### config.mk
export PLATFORM = ihp-sg13g2
export DESIGN_NAME = wb_daq_vector_reader
export DESIGN_NICKNAME = d
export VERILOG_FILES = /design/src/rtl/wb_daq_vector_reader_pkg.sv /design/src/rtl/wb_daq_vector_reader.sv
export SDC_FILE = /design/constraint.sdc
export NUM_CORES = 1
export LEC_CHECK = 0
export ABC_AREA = 1
export BUFFER_PORTS_ARGS = -buffer_cell sg13g2_buf_1
export CORE_ASPECT_RATIO = 1.75
export CORE_UTILIZATION = 45
export DETAILED_ROUTE_END_ITERATION = 10
export GPL_TIMING_DRIVEN = 0
export HOLD_SLACK_MARGIN = 0.05
export PLACE_DENSITY = 0.66
export SLEW_MARGIN = 20
export SYNTH_ARGS = -nofsm -noshare
export SYNTH_HDL_FRONTEND = slang
export SYNTH_SLANG_ARGS = --single-unit
### constraint.sdc
create_clock -name wb_clk -period 4.4 [get_ports wb_clk]
set_input_delay 0.22 -clock wb_clk [delete_from_list [all_inputs] [get_ports wb_clk]]
set_output_delay 0.22 -clock wb_clk [all_outputs]
set_load 0.02 [all_outputs]
### src/rtl/wb_daq_vector_reader_pkg.sv
// Shared types and descriptor layout for the DAQ vector reader.
package wb_daq_vector_reader_pkg;

  localparam int unsigned CNT_W = 16;

  // Descriptor word offsets; the DAQ write-side master uses the same layout.
  localparam int unsigned VECTOR_READ_POINTER_OFFSET  = 32'h0;
  localparam int unsigned VECTOR_WRITE_POINTER_OFFSET = 32'h4;
  localparam int unsigned VECTOR_START_ADDRESS_OFFSET = 32'h8;
  localparam int unsigned VECTOR_END_ADDRESS_OFFSET   = 32'hC;

  typedef enum logic [3:0] {
    S_IDLE,
    S_RD_RPTR,
    S_RD_WPTR,
    S_RD_START,
    S_RD_END,
    S_CALC,
    S_READ,
    S_PUSH,
    S_WR_RPTR,
    S_ERROR,
    S_DONE
  } state_e;

endpackage

### src/rtl/wb_daq_vector_reader.sv
// Wishbone master draining DAQ samples from a circular vector buffer.
// Optional feature: WB_DAQ_READER_RETRY_EN (reissue on wb_rty_i up to MAX_RETRY).
module wb_daq_vector_reader
  import wb_daq_vector_reader_pkg::*;
#(
  parameter int unsigned dw        = 32,
  parameter int unsigned aw        = 32,
  parameter int unsigned MAX_RETRY = 3
) (
  input  logic             wb_clk,
  input  logic             wb_rst,
  output logic [aw-1:0]    wb_adr_o,
  output logic [dw-1:0]    wb_dat_o,
  output logic [3:0]       wb_sel_o,
  output logic             wb_we_o,
  output logic             wb_cyc_o,
  output logic             wb_stb_o,
  output logic [2:0]       wb_cti_o,
  output logic [1:0]       wb_bte_o,
  input  logic [dw-1:0]    wb_dat_i,
  input  logic             wb_ack_i,
  input  logic             wb_err_i,
  input  logic             wb_rty_i,
  input  logic             start,
  input  logic [aw-1:0]    address,
  input  logic [CNT_W-1:0] count,
  output logic [dw-1:0]    out_data,
  output logic             out_valid,
  input  logic             out_ready,
  output logic             busy,
  output logic             done,
  output logic             error,
  output logic [CNT_W-1:0] words_read
);

`ifdef WB_DAQ_READER_RETRY_EN
  localparam bit RetryEn = 1'b1;
`else
  localparam bit RetryEn = 1'b0;
`endif
  localparam int unsigned RTRY_W = $clog2(MAX_RETRY + 2);

  state_e               state_q, state_d;
  logic [aw-1:0]        adr_q, adr_d;
  logic [dw-1:0]        dat_q, dat_d;
  logic                 we_q, we_d;
  logic                 cyc_q, cyc_d;
  logic [aw-1:0]        base_q, base_d;
  logic [CNT_W-1:0]     count_q, count_d;
  logic [aw-1:0]        rd_q, rd_d;
  logic [aw-1:0]        wr_q, wr_d;
  logic [aw-1:0]        start_q, start_d;
  logic [aw-1:0]        end_q, end_d;
  logic [CNT_W-1:0]     xfer_q, xfer_d;
  logic [CNT_W-1:0]     words_q, words_d;
  logic [dw-1:0]        out_data_q, out_data_d;
  logic                 out_valid_q, out_valid_d;
  logic                 busy_q, busy_d;
  logic                 done_q, done_d;
  logic                 error_q, error_d;
  logic [RTRY_W-1:0]    retry_q, retry_d;

  logic                 acc_en_c;
  logic [aw-1:0]        acc_adr_c;
  logic [dw-1:0]        acc_dat_c;
  logic                 acc_we_c;
  logic [aw-1:0]        ring_words_c;
  logic [aw-1:0]        avail_c;
  logic [CNT_W-1:0]     avail_sat_c;
  logic [CNT_W-1:0]     xfer_c;
  logic [aw-1:0]        rd_inc_c;
  logic [CNT_W-1:0]     words_inc_c;

  assign wb_adr_o   = adr_q;
  assign wb_dat_o   = dat_q;
  assign wb_we_o    = we_q;
  assign wb_cyc_o   = cyc_q;
  assign wb_stb_o   = cyc_q;
  assign wb_sel_o   = {4{cyc_q}};
  assign wb_cti_o   = 3'b000;
  assign wb_bte_o   = 2'b00;
  assign out_data   = out_data_q;
  assign out_valid  = out_valid_q;
  assign busy       = busy_q;
  assign done       = done_q;
  assign error      = error_q;
  assign words_read = words_q;

  // Address, direction and write data of the access owned by the current state.
  always_comb begin
    acc_en_c  = 1'b1;
    acc_adr_c = rd_q;
    acc_dat_c = '0;
    acc_we_c  = 1'b0;
    unique case (state_q)
      S_RD_RPTR:  acc_adr_c = base_q + aw'(VECTOR_READ_POINTER_OFFSET);
      S_RD_WPTR:  acc_adr_c = base_q + aw'(VECTOR_WRITE_POINTER_OFFSET);
      S_RD_START: acc_adr_c = base_q + aw'(VECTOR_START_ADDRESS_OFFSET);
      S_RD_END:   acc_adr_c = base_q + aw'(VECTOR_END_ADDRESS_OFFSET);
      S_READ:     acc_adr_c = rd_q;
      S_WR_RPTR: begin
        acc_adr_c = base_q + aw'(VECTOR_READ_POINTER_OFFSET);
        acc_dat_c = dw'(rd_q);
        acc_we_c  = 1'b1;
      end
      default:    acc_en_c  = 1'b0;
    endcase
  end

  // Occupancy of the ring and the transfer length, saturated to 16 bits.
  always_comb begin
    ring_words_c = ((end_q - start_q) >> 2) + aw'(1);
    avail_c      = (wr_q >= rd_q) ? ((wr_q - rd_q) >> 2)
                                  : (ring_words_c - ((rd_q - wr_q) >> 2));
    avail_sat_c  = (avail_c > aw'(16'hFFFF)) ? 16'hFFFF : avail_c[CNT_W-1:0];
    xfer_c       = (count_q < avail_sat_c) ? count_q : avail_sat_c;
    rd_inc_c     = rd_q + aw'(4);
    words_inc_c  = words_q + CNT_W'(1);
  end

  // Next-state logic: bus handshake, descriptor fetch, streaming and writeback.
  always_comb begin
    state_d     = state_q;
    adr_d       = adr_q;
    dat_d       = dat_q;
    we_d        = we_q;
    cyc_d       = cyc_q;
    base_d      = base_q;
    count_d     = count_q;
    rd_d        = rd_q;
    wr_d        = wr_q;
    start_d     = start_q;
    end_d       = end_q;
    xfer_d      = xfer_q;
    words_d     = words_q;
    out_data_d  = out_data_q;
    out_valid_d = out_valid_q;
    busy_d      = busy_q;
    error_d     = error_q;
    retry_d     = retry_q;
    done_d      = 1'b0;

    if (acc_en_c) begin
      if (!cyc_q) begin
        cyc_d = 1'b1;
        adr_d = acc_adr_c;
        dat_d = acc_dat_c;
        we_d  = acc_we_c;
      end else if (wb_ack_i) begin
        cyc_d   = 1'b0;
        we_d    = 1'b0;
        retry_d = '0;
        unique case (state_q)
          S_RD_RPTR:  begin rd_d    = aw'(wb_dat_i); state_d = S_RD_WPTR;  end
          S_RD_WPTR:  begin wr_d    = aw'(wb_dat_i); state_d = S_RD_START; end
          S_RD_START: begin start_d = aw'(wb_dat_i); state_d = S_RD_END;   end
          S_RD_END:   begin end_d   = aw'(wb_dat_i); state_d = S_CALC;     end
          S_READ: begin
            out_data_d  = wb_dat_i;
            out_valid_d = 1'b1;
            state_d     = S_PUSH;
          end
          default:    state_d = S_DONE;
        endcase
      end else if (wb_err_i || wb_rty_i) begin
        cyc_d = 1'b0;
        we_d  = 1'b0;
        // A retry drops the cycle and the same state reissues the access.
        if (RetryEn && wb_rty_i && !wb_err_i && (retry_q < RTRY_W'(MAX_RETRY))) begin
          retry_d = retry_q + RTRY_W'(1);
        end else begin
          retry_d = '0;
          state_d = S_ERROR;
        end
      end
    end

    unique case (state_q)
      S_IDLE: begin
        if (start) begin
          base_d  = address;
          count_d = count;
          words_d = '0;
          error_d = 1'b0;
          retry_d = '0;
          busy_d  = 1'b1;
          state_d = S_RD_RPTR;
        end
      end
      S_CALC: begin
        xfer_d  = xfer_c;
        state_d = (xfer_c == '0) ? S_DONE : S_READ;
      end
      S_PUSH: begin
        if (out_valid_q && out_ready) begin
          out_valid_d = 1'b0;
          rd_d        = (rd_inc_c > end_q) ? start_q : rd_inc_c;
          words_d     = words_inc_c;
          state_d     = (words_inc_c < xfer_q) ? S_READ : S_WR_RPTR;
        end
      end
      S_ERROR: begin
        error_d = 1'b1;
        state_d = S_DONE;
      end
      S_DONE: begin
        busy_d  = 1'b0;
        state_d = S_IDLE;
      end
      default: ;
    endcase

    done_d = (state_d == S_DONE);
  end

  // State and output registers; reset drops the bus cycle immediately.
  always_ff @(posedge wb_clk or negedge wb_rst) begin
    if (!wb_rst) begin
      state_q     <= S_IDLE;
      adr_q       <= '0;
      dat_q       <= '0;
      we_q        <= 1'b0;
      cyc_q       <= 1'b0;
      base_q      <= '0;
      count_q     <= '0;
      rd_q        <= '0;
      wr_q        <= '0;
      start_q     <= '0;
      end_q       <= '0;
      xfer_q      <= '0;
      words_q     <= '0;
      out_data_q  <= '0;
      out_valid_q <= 1'b0;
      busy_q      <= 1'b0;
      done_q      <= 1'b0;
      error_q     <= 1'b0;
      retry_q     <= '0;
    end else begin
      state_q     <= state_d;
      adr_q       <= adr_d;
      dat_q       <= dat_d;
      we_q        <= we_d;
      cyc_q       <= cyc_d;
      base_q      <= base_d;
      count_q     <= count_d;
      rd_q        <= rd_d;
      wr_q        <= wr_d;
      start_q     <= start_d;
      end_q       <= end_d;
      xfer_q      <= xfer_d;
      words_q     <= words_d;
      out_data_q  <= out_data_d;
      out_valid_q <= out_valid_d;
      busy_q      <= busy_d;
      done_q      <= done_d;
      error_q     <= error_d;
      retry_q     <= retry_d;
    end
  end

endmodule

### ihp-sg13g2_excerpts/config.mk
# Excerpt of ihp-sg13g2/config.mk
# A value set with ?= is a default, which the design's own settings replace.
export DONT_USE_CELLS += \
sg13g2_lgcp_1 \
sg13g2_sighold \
sg13g2_slgcp_1 \
sg13g2_dfrbp_2
export MIN_ROUTING_LAYER    ?= Metal2
export MAX_ROUTING_LAYER    ?= Metal5
### ihp-sg13g2_excerpts/tech.lef
# Excerpt of ihp-sg13g2/lef/sg13g2_tech.lef
LAYER Metal2
  TYPE ROUTING ;
  DIRECTION VERTICAL ;
  PITCH 0.48 ;
  WIDTH 0.20 ;
END Metal2
LAYER Metal3
  TYPE ROUTING ;
  DIRECTION HORIZONTAL ;
  PITCH 0.42 ;
  WIDTH 0.20 ;
END Metal3
LAYER Metal4
  TYPE ROUTING ;
  DIRECTION VERTICAL ;
  PITCH 0.48 ;
  WIDTH 0.20 ;
END Metal4
LAYER Metal5
  TYPE ROUTING ;
  DIRECTION HORIZONTAL ;
  PITCH 0.42 ;
  WIDTH 0.20 ;
END Metal5
# Excerpt of ihp-sg13g2/lef/sg13g2_stdcell.lef
SITE CoreSite
  CLASS CORE ;
  SIZE 0.48 BY 3.78 ;
END CoreSite
### ihp-sg13g2_excerpts/setRC.tcl
# Excerpt of ihp-sg13g2/setRC.tcl
# Resistance in kohm and capacitance in pF, per um of wire. Final timing uses extracted values instead.
set_layer_rc -layer Metal2 -resistance 2.53519E-03 -capacitance 1.69121E-04
set_layer_rc -layer Metal3 -resistance 1.54329E-03 -capacitance 1.82832E-04
set_layer_rc -layer Metal4 -resistance 6.31424E-04 -capacitance 1.66454E-04
set_layer_rc -layer Metal5 -resistance 6.84051E-04 -capacitance 8.57431E-05
set_wire_rc -signal -resistance 2.07259E-03 -capacitance 1.73072E-04
set_wire_rc -clock -resistance 2.48603E-03 -capacitance 1.44812E-04
### ihp-sg13g2_excerpts/cells.lib
/* Excerpt of the cell library that the flow read, with its values unchanged. It holds, for a
   selection of cell families, the type with the most instances after synthesis of the first run.
   Some cells of the worst setup path after synthesis of the first run are included. Some of that
   path's arcs have their delay table, in full. The other tables are samples, cut to their first
   index points. Everything else is left out. */
/* ihp-sg13g2/lib/sg13g2_stdcell_typ_1p20V_25C.lib */
library (sg13g2_stdcell_typ_1p20V_25C) {
  delay_model : table_lookup;
  capacitive_load_unit (1,pf);
  leakage_power_unit : "1pW";
  time_unit : "1ns";
  voltage_unit : "1V";
  nom_temperature : 25;
  nom_voltage : 1.2;
  operating_conditions (sg13g2_stdcell_typ_1p20V_25C) {
    process : 1;
    temperature : 25;
    voltage : 1.2;
  }
  power_lut_template (POWER_7x7ds1) {
    variable_1 : input_transition_time;
    variable_2 : total_output_net_capacitance;
  }
  lu_table_template (TIMING_DELAY_7x7ds1) {
    variable_1 : input_net_transition;
    variable_2 : total_output_net_capacitance;
  }
  cell (sg13g2_buf_8) {
    area : 23.5872;
    pin (X) {
      direction : "output";
      function : "A";
      max_capacitance : 2.4;
      timing () {
        related_pin : "A";
        timing_sense : positive_unate;
        timing_type : combinational;
        cell_rise (TIMING_DELAY_7x7ds1) {
          index_1 ("0.0186, 0.0966, 0.174, 0.3294, 0.6408, 1.263, 2.5074");
          index_2 ("0.001, 0.1872, 0.312, 0.5184, 0.864, 1.44, 2.4");
          values ( \
            "0.0558704, 0.128711, 0.172578, 0.244419, 0.365035, 0.565099, 0.898737", \
            "0.0936785, 0.167695, 0.211413, 0.283443, 0.403843, 0.604508, 0.938082", \
            "0.118276, 0.194256, 0.23788, 0.309986, 0.430223, 0.630608, 0.964049", \
            "0.153844, 0.234287, 0.277558, 0.348997, 0.468887, 0.668695, 1.00243", \
            "0.202884, 0.292883, 0.335451, 0.406911, 0.526009, 0.725633, 1.05896", \
            "0.269509, 0.377137, 0.419155, 0.489546, 0.608051, 0.806617, 1.13888", \
            "0.359444, 0.487487, 0.536873, 0.606497, 0.725066, 0.923544, 1.25452" \
          );
        }
      }
    }
    pin (A) {
      direction : "input";
      capacitance : 0.00856578;
    }
  }
  cell (sg13g2_inv_1) {
    area : 5.4432;
    cell_leakage_power : 63.0032;
    pin (Y) {
      direction : "output";
      function : "!(A)";
      max_capacitance : 0.3;
    }
    pin (A) {
      direction : "input";
      capacitance : 0.00286745;
    }
  }
  cell (sg13g2_nand2_1) {
    area : 7.2576;
    cell_leakage_power : 81.2456;
    pin (Y) {
      direction : "output";
      function : "!(A*B)";
      max_capacitance : 0.3;
      internal_power () {
        related_pin : "B";
        rise_power (POWER_7x7ds1) {
          index_1 ("0.0186, 0.0966");
          index_2 ("0.001, 0.0234, 0.039");
          values ( \
            "0.00191815, 0.00206323, 0.00203896", \
            "0.00176814, 0.00192937, 0.00193448" \
          );
        }
      }
    }
    pin (A) {
      direction : "input";
      capacitance : 0.00288593;
    }
    pin (B) {
      direction : "input";
      capacitance : 0.00297812;
    }
  }
  cell (sg13g2_nand2b_1) {
    area : 9.072;
    pin (Y) {
      direction : "output";
      function : "!(!A_N*B)";
      max_capacitance : 0.3;
      timing () {
        related_pin : "B";
        timing_sense : negative_unate;
        timing_type : combinational;
        cell_fall (TIMING_DELAY_7x7ds1) {
          index_1 ("0.0186, 0.0966, 0.174, 0.3294, 0.6408, 1.263, 2.5074");
          index_2 ("0.001, 0.0234, 0.039, 0.0648, 0.108, 0.18, 0.3");
          values ( \
            "0.0378554, 0.132506, 0.196462, 0.302053, 0.478916, 0.773413, 1.26427", \
            "0.0611691, 0.167966, 0.232847, 0.338875, 0.515902, 0.81089, 1.30158", \
            "0.0754259, 0.198831, 0.266945, 0.37446, 0.551809, 0.846785, 1.33795", \
            "0.0940075, 0.24977, 0.326231, 0.441276, 0.622631, 0.918241, 1.40941", \
            "0.118875, 0.329258, 0.423382, 0.556032, 0.754215, 1.0608, 1.55492", \
            "0.15409, 0.447406, 0.570418, 0.737968, 0.97323, 1.31611, 1.83709", \
            "0.205912, 0.609021, 0.783527, 1.00924, 1.31097, 1.72908, 2.32408" \
          );
        }
      }
    }
    pin (A_N) {
      direction : "input";
      capacitance : 0.00224218;
    }
    pin (B) {
      direction : "input";
      capacitance : 0.00302537;
    }
  }
  cell (sg13g2_nor2_1) {
    area : 7.2576;
    cell_leakage_power : 82.9235;
    pin (Y) {
      direction : "output";
      function : "!(A+B)";
      max_capacitance : 0.3;
    }
    pin (A) {
      direction : "input";
      capacitance : 0.00304068;
    }
    pin (B) {
      direction : "input";
      capacitance : 0.00291906;
    }
  }
  cell (sg13g2_nor2_2) {
    area : 10.8864;
    pin (Y) {
      direction : "output";
      function : "!(A+B)";
      max_capacitance : 0.3;
      timing () {
        related_pin : "A";
        timing_sense : negative_unate;
        timing_type : combinational;
        cell_rise (TIMING_DELAY_7x7ds1) {
          index_1 ("0.0186, 0.0966, 0.174, 0.3294, 0.6408, 1.263, 2.5074");
          index_2 ("0.001, 0.0234, 0.039, 0.0648, 0.108, 0.18, 0.3");
          values ( \
            "0.0393946, 0.106203, 0.15156, 0.226241, 0.351065, 0.55913, 0.905332", \
            "0.0627281, 0.136898, 0.183051, 0.258155, 0.383367, 0.591488, 0.938075", \
            "0.0745904, 0.16073, 0.209575, 0.286174, 0.411712, 0.620061, 0.966714", \
            "0.0886413, 0.198483, 0.254663, 0.338018, 0.468399, 0.678387, 1.02547", \
            "0.103554, 0.253653, 0.325128, 0.424193, 0.570256, 0.792368, 1.14477", \
            "0.12346, 0.326083, 0.422011, 0.551189, 0.728166, 0.984079, 1.36435", \
            "0.151259, 0.4223, 0.551574, 0.725507, 0.961217, 1.27751, 1.72753" \
          );
        }
      }
    }
    pin (A) {
      direction : "input";
      capacitance : 0.00580332;
    }
    pin (B) {
      direction : "input";
      capacitance : 0.00560432;
    }
  }
}
Word-level counts from Yosys, hierarchy flattened
Cells that the tools add are included.
- input port bits: 87
- register bits after elaboration: 314
- logic and storage cells: 110
- output and inout bits: 128
- reduce and logical (&&, ||, !) cells: 19
- multiplexer cells: 43
- $lt $le $gt $ge: 5
- bitwise logic cells: 1
- equality and inequality tests: 14
- add/subtract/negate cells: 10
- operators by type and width (cell ; number):
    $mux W32 ; 9
    $pmux W32 S4 ; 1
    $sub A32 B32 Y32 ; 3
    $add A32 B3 Y32 const B ; 2
    $add A32 B4 Y32 const B ; 2
    $mux W16 ; 4
    $pmux W4 S5 ; 2
    $ge A32 B32 Y1 ; 1
    $gt A32 B16 Y1 const B ; 1
    $gt A32 B32 Y1 ; 1
    $lt A16 B16 Y1 ; 2
    $mux W4 ; 8
    $pmux W16 S2 ; 1
    $sub A31 B30 Y32 ; 1
    $add A30 B1 Y31 const B ; 1
    $add A16 B1 Y16 const B ; 1
    $eq A4 B3 Y1 const B ; 4
    $eq A4 B4 Y1 const B ; 4
    $logic_not A16 Y1 ; 1
    $mux W1 ; 16
    $reduce_and A4 Y1 ; 4
    $reduce_and A2 Y1 ; 5
    $eq A4 B2 Y1 const B ; 2
    $reduce_bool A2 Y1 ; 3
    11 further kinds ; 13

Logic depth before layout (Yosys ltp)
Gate-level depths: netlist of the first run.
- depth in word-level cells: 12
- depth in mapped cells: 73
- gate-level depth less buffers: 70

Least setup slack after synthesis of the first run
Ideal clock, no wire load.
- path type: reg2reg
- from: register rd_q[2]
- to: register done_q, in the netlist done
- slack: -116 ps
- required time: 4279 ps
- data arrival time: 4396 ps
- clock period less this slack: 4516 ps
- library setup time: 121 ps
- stages on the path, launching flop included: 59
- buffers on the path: 6
- cell sequence: dfrbpq_1 buf_8 xor2_1 nor2_1 nand2_2 nand2_2 nand2_1 nand2b_1 a21oi_1 inv_1 a21oi_1 inv_1 a21oi_1 o21ai_1 xnor2_1 or2_1 buf_1 nand2_1 [... 23 more ...] o21ai_1 nand2_2 a21o_1 a221oi_1 nand2_1 nand2_2 buf_8 nand2_2 buf_8 buf_16 nand2_2 nand2_2 nor2_2 nand2_1 nor2_2 nand3_1 nand2b_2 nor2b_2
- word-level cells in the longest chain between the ends: 11
- elaborated cells between the ends (all ways): 13
- classes of those cells: add/sub: 3; order compare: 3; eq/ne: 1; mux: 5; reduce/logical: 1
- RTL lines (element ; line ; source):
    start: declaration ; wb_daq_vector_reader.sv:50 ; logic [aw-1:0] rd_q, rd_d;
    start signal: assignment ; wb_daq_vector_reader.sv:246 ; rd_q <= rd_d;
    $sub A32 B32 Y32 ; wb_daq_vector_reader.sv:114 ; : (ring_words_c - ((rd_q - wr_q) >> 2));
    $sub A31 B30 Y32 ; wb_daq_vector_reader.sv:114 ;
    $mux W32 * ; wb_daq_vector_reader.sv:113 ; avail_c = (wr_q >= rd_q) ? ((wr_q - rd_q) >> 2)
    $gt A32 B16 Y1 ; wb_daq_vector_reader.sv:115 ; avail_sat_c = (avail_c > aw'(16'hFFFF)) ? 16'hFFFF : avail_c[CNT_W-1:0];
    $mux W16 * ; wb_daq_vector_reader.sv:115 ;
    $lt A16 B16 Y1 ; wb_daq_vector_reader.sv:116 ; xfer_c = (count_q < avail_sat_c) ? count_q : avail_sat_c;
    $mux W16 * ; wb_daq_vector_reader.sv:116 ;
    $logic_not A16 Y1 * ; wb_daq_vector_reader.sv:192 ; state_d = (xfer_c == '0) ? S_DONE : S_READ;
    $mux W4 * ; wb_daq_vector_reader.sv:192 ;
    $pmux W4 S5 * ; wb_daq_vector_reader.sv:178 ; unique case (state_q)
    via state_d[3] ; wb_daq_vector_reader.sv:43 ; state_e state_q, state_d;
    $eq A4 B4 Y1 * ; wb_daq_vector_reader.sv:213 ; done_d = (state_d == S_DONE);
    via done_d ; wb_daq_vector_reader.sv:59 ; logic done_q, done_d;
    end signal: assignment ; wb_daq_vector_reader.sv:255 ; done_q <= done_d;
    end: declaration ; wb_daq_vector_reader.sv:59 ;
The timed path passes the listed nets; every way through them passes the cells marked *.
A chain may end at the register's enable or synchronous reset.

Final worst setup path of the first run
- from: register rd_q[2]
- to: register xfer_q[6]
- word-level cells in the longest chain between the ends: 7
- elaborated cells between the ends (all ways): 9
- classes of those cells: add/sub: 3; order compare: 3; mux: 3
- RTL lines (element ; line ; source):
    $sub A32 B32 Y32 ; wb_daq_vector_reader.sv:114 ;
    $sub A31 B30 Y32 ; wb_daq_vector_reader.sv:114 ;
    $mux W32 * ; wb_daq_vector_reader.sv:113 ;
    $gt A32 B16 Y1 ; wb_daq_vector_reader.sv:115 ;
    $mux W16 * ; wb_daq_vector_reader.sv:115 ;
    $lt A16 B16 Y1 ; wb_daq_vector_reader.sv:116 ;
    $mux W16 * ; wb_daq_vector_reader.sv:116 ;
    end signal: assignment ; wb_daq_vector_reader.sv:250 ; xfer_q <= xfer_d;
    end: declaration ; wb_daq_vector_reader.sv:54 ; logic [CNT_W-1:0] xfer_q, xfer_d;
Mark *: on every way between the ends. The rest lies on a longest branch, timed or not.

Use of the excerpt's cells after synthesis of the first run
- cells by type (cell ; number ; area of all instances (µm²)):
    nand2_1 ; 569 ; 4129.6
    inv_1 ; 497 ; 2705.3
    nor2_1 ; 372 ; 2699.8
    nand2b_1 ; 45 ; 408.2
    nor2_2 ; 21 ; 228.6
    buf_8 ; 9 ; 212.3
    other types (33) ; 1784 ; 30440.5
    all cells ; 3297 ; 40824.3

Worst setup path after synthesis of the first run, arc by arc
Ideal clock, no wire load.
- path type: reg2reg
- clock arrival at the launching flip-flop: 0.0000 ns
- arc by arc (cell ; timing arc ; edges ; slew at the input (ns) ; load capacitance (pF) ; cell delay (ns) ; arrival at the output (ns)):
    dfrbpq_1 ; CLK to Q ; rise to rise ; 0.0000 ; 0.0087 ; 0.1698 ; 0.1698
    buf_8 ; A to X ; rise to rise ; 0.0467 ; 0.0558 ; 0.0911 ; 0.2608
    xor2_1 ; A to X ; rise to rise ; 0.0419 ; 0.0141 ; 0.1612 ; 0.4220
    nor2_1 ; A to Y ; rise to fall ; 0.1444 ; 0.0055 ; 0.0777 ; 0.4997
    nand2_2 ; A to Y ; fall to rise ; 0.0512 ; 0.0086 ; 0.0409 ; 0.5406
    nand2_2 ; A to Y ; rise to fall ; 0.0385 ; 0.0057 ; 0.0440 ; 0.5845
    nand2_1 ; A to Y ; fall to rise ; 0.0412 ; 0.0031 ; 0.0355 ; 0.6200
    nand2b_1 ; B to Y ; rise to fall ; 0.0290 ; 0.0081 ; 0.0715 ; 0.6916
    a21oi_1 ; A1 to Y ; fall to rise ; 0.0614 ; 0.0080 ; 0.1035 ; 0.7951
    inv_1 ; A to Y ; rise to fall ; 0.0937 ; 0.0030 ; 0.0460 ; 0.8411
    a21oi_1 ; A1 to Y ; fall to rise ; 0.0304 ; 0.0080 ; 0.0925 ; 0.9336
    inv_1 ; A to Y ; rise to fall ; 0.0956 ; 0.0030 ; 0.0465 ; 0.9801
    [... 35 more ...] ; -- ; -- ; -- ; -- ; -- ; --
    buf_8 ; A to X ; rise to rise ; 0.0371 ; 0.0290 ; 0.0758 ; 3.7190
    nand2_2 ; A to Y ; rise to fall ; 0.0287 ; 0.0084 ; 0.0472 ; 3.7662
    buf_8 ; A to X ; fall to fall ; 0.0391 ; 0.0337 ; 0.0844 ; 3.8505
    buf_16 ; A to X ; fall to fall ; 0.0288 ; 0.0470 ; 0.0762 ; 3.9267
    nand2_2 ; A to Y ; fall to rise ; 0.0251 ; 0.0057 ; 0.0290 ; 3.9557
    nand2_2 ; A to Y ; rise to fall ; 0.0318 ; 0.0083 ; 0.0479 ; 4.0036
    nor2_2 ; B to Y ; fall to rise ; 0.0398 ; 0.0029 ; 0.0428 ; 4.0464
    nand2_1 ; A to Y ; rise to fall ; 0.0346 ; 0.0058 ; 0.0560 ; 4.1024
    nor2_2 ; A to Y ; fall to rise ; 0.0480 ; 0.0091 ; 0.0733 ; 4.1756
    nand3_1 ; B to Y ; rise to fall ; 0.0595 ; 0.0055 ; 0.0952 ; 4.2708
    nand2b_2 ; B to Y ; fall to rise ; 0.0754 ; 0.0041 ; 0.0394 ; 4.3102
    nor2b_2 ; B_N to Y ; rise to rise ; 0.0300 ; 0.0014 ; 0.0853 ; 4.3955
- data arrival time: 4.3955 ns
- required time: 4.2791 ns
- slack: -0.1164 ns

==> results.sh, run 1 <==
export IMPL_status="complete, but fails checks"
export IMPL_violations="setup timing"
export IMPL_grt_setup_unrepaired="yes"
export IMPL_arrival_ps=5960
export IMPL_grt_pass1_wl_um=180000
export IMPL_cts_hold_buf=0
export IMPL_fin_crit_sh_pct=132
export IMPL_insertion_delay_ps=280
export IMPL_peakVddDrop_v=0.0114
export IMPL_viasPerCell=6.29
export IMPL_initial_core_util_pct=45.3
export IMPL_grt_pass1_vias=23200
export IMPL_cpMostUsedCell="buf_1"
export IMPL_drv_fanout=0
export IMPL_ys_seq_area_share_pct=37.7
export IMPL_yosysWarnings=1
export IMPL_diodes=0
export IMPL_yosys_area_share_xor_xnor_pct=6.33
export IMPL_fillers=5380
export IMPL_final_cell_mix="buf_1, nand2_1, inv_1, nor2_1, dfrbpq_1"
export IMPL_syn_area_per_cell_um2=12.4
export IMPL_drtPass1Iterations=5
export IMPL_cts_buffers=49
export IMPL_netlist_area_um2=40800
export IMPL_vias=25300
export IMPL_slowest_stage="dfrbpq_2"
export IMPL_tritoncts="done"
export IMPL_drtIter0Drc=2304
export IMPL_ant_nets=0
export IMPL_dieHeight_um=433
export IMPL_power_leakage_nw=2790
export IMPL_worst_hold_slack_ps=117
export IMPL_port_buffers=209
export IMPL_power_density_nw_per_um2=131
export IMPL_slew_viol_final=0
export IMPL_ys_seq_elements=314
export IMPL_synth_cell_types=39
export IMPL_hold_viol=0
export IMPL_fin_util_pct=54.2
export IMPL_grt_remaining_overflow=0
export IMPL_synth_compound_area_share_pct=16.6
export IMPL_hpwlAfterDp_um=101000
export IMPL_route_detailed_drc=0
export IMPL_clkTransAtPathRegs_ps=30
export IMPL_place_area_um2=43500
export IMPL_tightest_slew_ps=400
export IMPL_drt_wl_total_um=125000
export IMPL_final_setup_viol_count=18
export IMPL_fin_area_um2=48900
export IMPL_start_kind="flip-flop"
export IMPL_worst_setup_path_end_kind="flip-flop"
export IMPL_skew_ps=13.7
export IMPL_cap_violations=0
export IMPL_synth_mux_area_share_pct=0.933
export IMPL_antenna_found_initial=0
export IMPL_worst_slack_ps=-1410
export IMPL_drive_above_1_share_pct=10.0
export IMPL_h_tree_depth=3
export IMPL_post_drt_wl_per_cell_um=31.2
export IMPL_dieArea_um2=114000
export IMPL_gp_congestion=0.545
export IMPL_layout_commonest_cell="buf_1"
export IMPL_synth_comb_area_leader="simple AND/OR/NAND/NOR gates"
export IMPL_synthToLayoutAreaGrowth_pct=19.7
export IMPL_min_path_type="in -> reg"
export IMPL_path_max_fanout=8
export IMPL_synth_flop_cell="dfrbpq_1"
export IMPL_root_buffer="buf_16"
export IMPL_critical_path_class="reg -> reg"
export IMPL_postSynthCellCount=3297
export IMPL_coreArea_um2=90100
export IMPL_taps=0
export IMPL_synthSimpleGateAreaFrac_pct=27.5
export IMPL_clock_sinks=314
export IMPL_relSlewSlack_pct=84.0
export IMPL_fin_nets=4109
export IMPL_worst_ep_required_time_ps=4560
export IMPL_cp_slowest_stage_delay_ps=200
export IMPL_grt_max_degree=9
export IMPL_die_width_um=263
export IMPL_clock_fmax_mhz=172
export IMPL_row_count=105
export IMPL_grt_use_total_pct=14.1
export IMPL_finalCriticalPeriod_ps=5810
export IMPL_pin_count=215
export IMPL_clock_path_buffers=3
stage by stage:
| stage | setup WS, ps | std cells | TNS (ps) | total power [mW] |
|---|---|---|---|---|
| floorplan | -99.4 | 3301 | -117 | 3.81 |
| global placement | -3950 | 3510 | -1199680 | 3.96 |
| detailed placement | -2050 | 3660 | -73370 | 3.89 |
| CTS | -1060 | 3963 | -13590 | 6.42 |
| global route | -1750 | 4021 | -26460 | 6.53 |
| finish | -1410 | 4021 | -19810 | 6.42 |
flip-flops by register name (all words and copies together) (netlist names), 4 cells and up:
signal      flops
count_q        16
state_q         4
rd_q           32
wb_dat_o       32
xfer_q         16
base_q         32
start_q        32
wb_adr_o       32
wr_q           32
out_data       32
end_q          32
words_read     16
worst paths after layout:
path / to / cells after the start / slack (ps) / start
min in group asynchronous: wr_q[18] / 3 / 590 / wb_rst
worst max-delay path: xfer_q[6] / 78 / -1410 / rd_q[2]
worst min register to register: out_data[5] / 2 / 280 / out_data[5]
max in group asynchronous: xfer_q[4] / 7 / 2890 / wb_rst
worst min-delay path: base_q[30] / 3 / 120 / address[30]
worst max register to register: xfer_q[6] / 78 / -1410 / rd_q[2]
cell usage after synthesis (all sizes together) (14+ instances only):
cell type	count	area [um^2]
a21o	22	281
a21oi	266	2420
a221oi	29	421
a22oi	87	944
buf	176	1550
dfrbpq	314	15400
inv	519	2890
mux2	21	381
nand2	672	5250
nand2b	50	481
nand3	144	1310
nand4	14	152
nor2	393	2930
nor2b	25	238
nor3	42	396
nor4	16	174
o21ai	300	2720
xnor2	146	2120
xor2	32	464
logic make-up after synthesis:
group           Yosys count
xor+xnor                178
simple gates           1384
buf+inv                 695
mux                      21
other cells               1
compound gates          704
flops                   314
cell type report:
type	count	area [um^2]	share of cell area [%]
flip-flops and latches	314	15400	31.5
multi-input cells	2287	21500	44.1
tie cells	5	36.3	0.0742
clock buffers	50	2270	4.64
repair buffers	675	5220	10.7
inverters	519	2920	5.98
plain buffers	171	1500	3.07
worst max-delay path, delay by kind of cell, from the launching register on:
family                 cells  cell delay, ps
multiplexers               1              90
XOR/XNOR                   1             160
flip-flops                 1             200
AO/OA/AOI/OAI              2             210
AND/OR/NAND/NOR           22            1450
buffers and inverters     52            3550
per-layer routing:
layer	track usage, %	up-vias	wire length, um
Metal5	0	-	102
Metal4	3.01	20	16300
Metal3	18.6	1439	47100
Metal2	36.7	11600	61900
Metal1	-	12200	-
report_power, final:
group | total, mW | internal, mW | switching [mW]
logic | 0.0964 | 0.0226 | 0.0733
registers | 3.76 | 3.76 | 0
clock network | 2.57 | 1.65 | 0.910
total | 6.42 | 5.44 | 0.984
timing repair:
item	CTS	global route
pin swaps	79	110
setup buffers	255	96
setup endpoints to repair	51	51
gates resized for setup	115	74
Power figures use the tool's default switching activity.
==> run 2, diff against run 1 <==
- clock period: 4.4 -> 5.2 ns (I/O delays scaled with it)
==> results.sh, run 2 (synthesis results as in run 1) <==
export IMPL_fin_util_pct=53.0
export IMPL_crit_path_start="end_q[2]"
export IMPL_cts_buffers=49
export IMPL_root_buffer="buf_16"
export IMPL_viasPerCell=6.31
export IMPL_endpoint="done"
export IMPL_initial_core_util_pct=45.3
export IMPL_cts_hold_buf=0
export IMPL_hpwlAfterDp_um=99900
export IMPL_arrival_ps=5860
export IMPL_metal4_length_um=15600
export IMPL_slew_viol_final=0
export IMPL_gp_congestion=0.527
export IMPL_diodes=0
export IMPL_fin_nets=4000
export IMPL_row_count=105
export IMPL_grt_pass1_vias=22700
export IMPL_p_total_mw=5.45
export IMPL_seq_area_um2=15400
export IMPL_drt_wl_total_um=123000
export IMPL_r2r_slack_ps=-500
export IMPL_final_cell_mix="buf_1, nand2_1, inv_1, nor2_1, dfrbpq_1"
export IMPL_drtIter0Drc=2269
export IMPL_fin_area_um2=47700
export IMPL_taps=0
export IMPL_fillers=5485
export IMPL_skew_ps=11.7
export IMPL_routed_top_layer="Metal5"
export IMPL_dieArea_um2=114000
export IMPL_pin_count=215
export IMPL_clock_sinks=314
export IMPL_r2r_start="end_q[2]"
export IMPL_tritoncts="done"
export IMPL_layout_commonest_cell="buf_1"
export IMPL_die_width_um=263
export IMPL_relSlewSlack_pct=81.7
export IMPL_grt_max_degree=9
export IMPL_whs_path_depth=3
export IMPL_finalCriticalPeriod_ps=5700
export IMPL_critical_path_class="reg -> reg"
export IMPL_tns_ps=-3370
export IMPL_status="complete, but fails checks"
export IMPL_post_drt_wl_per_cell_um=31.3
export IMPL_drtPass1Iterations=5
export IMPL_clkTransAtPathRegs_ps=30
export IMPL_cp_slowest_stage_delay_ps=230
export IMPL_worst_slack_ps=-504
export IMPL_vias=24700
export IMPL_grt_remaining_overflow=0
export IMPL_route_detailed_drc=0
export IMPL_grt_setup_unrepaired="yes"
export IMPL_drive_above_1_share_pct=9.00
export IMPL_clock_path_buffers=3
export IMPL_multi_input_area_um2=21300
export IMPL_insertion_delay_ps=280
export IMPL_worst_ep_required_time_ps=5360
export IMPL_cap_violations=0
export IMPL_worstRegToRegCells=65
export IMPL_coreArea_um2=90100
export IMPL_peakVddDrop_v=0.00345
export IMPL_violations="setup timing"
export IMPL_worst_setup_path_end_kind="flip-flop"
export IMPL_wl_metal2_um=61000
export IMPL_hold_viol=0
export IMPL_worst_hold_slack_ps=159
export IMPL_ant_nets=0
export IMPL_start_kind="flip-flop"
export IMPL_port_buffers=209
export IMPL_path_max_fanout=8
export IMPL_h_tree_depth=3
export IMPL_final_setup_viol_count=18
export IMPL_grt_use_total_pct=13.9
export IMPL_fin_crit_sh_pct=110
export IMPL_power_density_nw_per_um2=114
export IMPL_tightest_slew_ps=459
export IMPL_slowest_stage="dfrbpq_1"
export IMPL_place_area_um2=43400
export IMPL_antenna_found_initial=0
export IMPL_drv_fanout=0
export IMPL_clock_fmax_mhz=175
export IMPL_cpMostUsedCell="buf_1"
export IMPL_min_path_type="in -> reg"
export IMPL_dieHeight_um=433
export IMPL_power_leakage_nw=2840
export IMPL_grt_pass1_wl_um=177000
export IMPL_r2r_end="done"
export IMPL_wl_metal3_um=45800
export IMPL_synthToLayoutAreaGrowth_pct=16.9
## run 2: worst min path at each step
stage | from | end | slack (ps)
3_5_place_dp | out_data[14] | out_data[14] | 280
4_1_cts | address[19] | base_q[19] | 100
3_3_place_gp | out_data[3] | out_data[3] | 280
6_report | address[28] | base_q[28] | 160
5_1_grt | address[19] | base_q[19] | 90
2_1_floorplan | end_q[10] | end_q[10] | 270
## run 2: through the flow
step | setup WS (ps) | instances
final | -504 | 3912
after global routing | -852 | 3912
after CTS | -278 | 3877
after detailed placement | -1140 | 3656
after global placement | -3230 | 3510
after floorplan | 684 | 3301
## run 2: metal layers
layer / global-route usage [%] / vias up
Metal2: 37.1 / 11300
Metal4: 2.35 / 17
Metal1: - / 12000
Metal5: 0 / -
Metal3: 18.3 / 1374
## run 2: cell type report
type,count,area share [%]
repair buffers,565,8.97
inverters,519,6.11
clock buffers,50,4.75
multi-input cells,2287,44.7
plain buffers,172,3.14
tie cells,5,0.0760
flip-flops and latches,314,32.2
## run 2: where the power goes
group | internal, mW | total (mW) | switching [mW]
logic | 0.0187 | 0.0823 | 0.0631
registers | 3.18 | 3.18 | 0
clock network | 1.40 | 2.18 | 0.781
total | 4.60 | 5.45 | 0.844
## run 2: critical path, delay by kind of cell, from the launching register on
kind / cells / cell delay, ps
buffers and inverters: 33 / 2540
AOI/OAI and AO/OA: 3 / 320
xor gates and xnor gates: 3 / 430
and+or+nand+nor: 26 / 2040
DFF: 1 / 230
## run 2: timing repair
| item | in CTS | in global routing |
|---|---|---|
| endpoints found under the setup margin | 50 | 50 |
| setup buffers | 175 | 69 |
| pin swaps | 45 | 61 |
| gates resized for setup | 56 | 66 |
==> run 3, diff against run 2 <==
- PLACE_DENSITY: 0.66 -> 0.71
==> results.sh, run 3 (synthesis results as in run 1) <==
export IMPL_slowest_stage="dfrbpq_2"
export IMPL_hpwlAfterDp_um=99400
export IMPL_fin_area_um2=48300
export IMPL_final_cell_mix="buf_1, nand2_1, inv_1, nor2_1, dfrbpq_1"
export IMPL_viasPerCell=6.40
export IMPL_holdPathEnd="base_q[16]"
export IMPL_drtPass1Iterations=5
export IMPL_critical_path_class="reg -> reg"
export IMPL_peakVddDrop_v=0.00602
export IMPL_r2r_slack_ps=-740
export IMPL_diodes=0
export IMPL_p_total_mw=5.44
export IMPL_gp_congestion=0.565
export IMPL_sw_frac_of_total_pct=15.4
export IMPL_cpMostUsedCell="buf_1"
export IMPL_start_kind="flip-flop"
export IMPL_grt_setup_unrepaired="yes"
export IMPL_row_count=105
export IMPL_place_area_um2=43500
export IMPL_r2r_end="done"
export IMPL_dieHeight_um=433
export IMPL_grt_use_total_pct=13.8
export IMPL_worst_ep_required_time_ps=5360
export IMPL_worst_hold_slack_ps=160
export IMPL_vias=25400
export IMPL_cp_slowest_stage_delay_ps=190
export IMPL_crit_path_start="rd_q[2]"
export IMPL_worstRegToRegCells=73
export IMPL_final_setup_viol_count=18
export IMPL_synthToLayoutAreaGrowth_pct=18.3
export IMPL_tightest_slew_ps=374
export IMPL_arrival_ps=6100
export IMPL_drt_wl_total_um=124000
export IMPL_cts_buffers=49
export IMPL_path_max_fanout=8
export IMPL_grt_remaining_overflow=0
export IMPL_cts_hold_buf=0
export IMPL_grt_pass1_wl_um=176000
export IMPL_clock_fmax_mhz=168
export IMPL_min_path_type="in -> reg"
export IMPL_ant_nets=0
export IMPL_grt_pass1_vias=22700
export IMPL_insertion_delay_ps=280
export IMPL_slew_viol_final=0
export IMPL_drive_above_1_share_pct=9.64
export IMPL_initial_core_util_pct=45.3
export IMPL_power_leakage_nw=2820
export IMPL_r2r_start="rd_q[2]"
export IMPL_internal_power_mw=4.60
export IMPL_pin_count=215
export IMPL_skew_ps=12.9
export IMPL_clockPowerShare_pct=40.0
export IMPL_cap_violations=0
export IMPL_clock_sinks=314
export IMPL_hold_viol=0
export IMPL_dieArea_um2=114000
export IMPL_worst_slack_ps=-744
export IMPL_fin_cells=3974
export IMPL_grt_max_degree=9
export IMPL_dp_cells=3659
export IMPL_worst_setup_path_end_kind="flip-flop"
export IMPL_root_buffer="buf_16"
export IMPL_finalCriticalPeriod_ps=5940
export IMPL_route_detailed_drc=0
export IMPL_antenna_found_initial=2
export IMPL_coreArea_um2=90100
export IMPL_relSlewSlack_pct=85.1
export IMPL_clkTransAtPathRegs_ps=20
export IMPL_hold_start="address[16]"
export IMPL_switchingPower_mw=0.836
export IMPL_violations="setup timing"
export IMPL_power_density_nw_per_um2=113
export IMPL_h_tree_depth=3
export IMPL_layout_commonest_cell="buf_1"
export IMPL_taps=0
export IMPL_clock_path_buffers=3
export IMPL_power_frac_comb_pct=1.5
export IMPL_drv_fanout=0
export IMPL_post_drt_wl_per_cell_um=31.3
export IMPL_power_share_sequential_pct=58.5
export IMPL_whs_path_depth=3
export IMPL_tritoncts="done"
export IMPL_die_width_um=263
export IMPL_fin_nets=4062
export IMPL_port_buffers=209
export IMPL_fin_crit_sh_pct=114
export IMPL_status="complete, but fails checks"
export IMPL_drtIter0Drc=2318
[run 3: cell count changes in the layout (fill, tap and decap cells not counted), sizes merged]
cell,change
buf,+62
[run 3: worst max path at each step]
stage / to / depth (start not counted)
after floorplan: done / 58
after global placement: out_data[18] / 1
after detailed placement: done / 61
after CTS: done / 59
after global routing: done / 74
final: done / 73
[run 3: repair_timing]
action,4_1_cts,5_1_grt
pin swaps,67,80
resized for setup,79,79
setup buffers,189,117
endpoints found under the setup margin,50,50
[run 3: power by group through the flow]
stage	Clock, mW	Sequential, mW	Combinational [mW]
after floorplan	0	3.21	0.0108
after global placement	0	3.28	0.0675
after detailed placement	0	3.21	0.0812
after CTS	2.17	3.18	0.0821
after global routing	2.25	3.18	0.0900
final	2.18	3.18	0.0819
[run 3: critical path: cells and delay by family, from the launching register on]
| kind | cells | cell delay, ps |
|---|---|---|
| AO/OA/AOI/OAI | 1 | 120 |
| XOR/XNOR | 3 | 390 |
| flip-flops | 1 | 190 |
| AND/OR/NAND/NOR | 21 | 1430 |
| buffers and inverters | 48 | 3710 |
[run 3: stage by stage]
step	setup TNS (ps)	setup slack [ps]	util, %
after floorplan	0	684	-
after global placement	-876270	-3060	47.0
after detailed placement	-27660	-1140	48.2
after CTS	-630	-195	52.6
after global routing	-12200	-1020	53.6
final	-7420	-744	53.6
[run 3: per-layer routing]
metal   wire length, um  share of wire [%]  GRT usage (%)
Metal4            18900                 15           3.35
Metal5              250               0.20              0
Metal3            45800                 37           18.0
Metal2            59300                 48           35.9
[run 3: final cells by class]
| cell class | instances | area, um^2 |
|---|---|---|
| inverters | 519 | 2910 |
| multi-input cells | 2287 | 21400 |
| fillers | 5397 | 41800 |
| clock buffers | 50 | 2270 |
| tie cells | 5 | 36.3 |
| repair buffers | 631 | 4840 |
| plain buffers | 168 | 1420 |
| flip-flops and latches | 314 | 15400 |
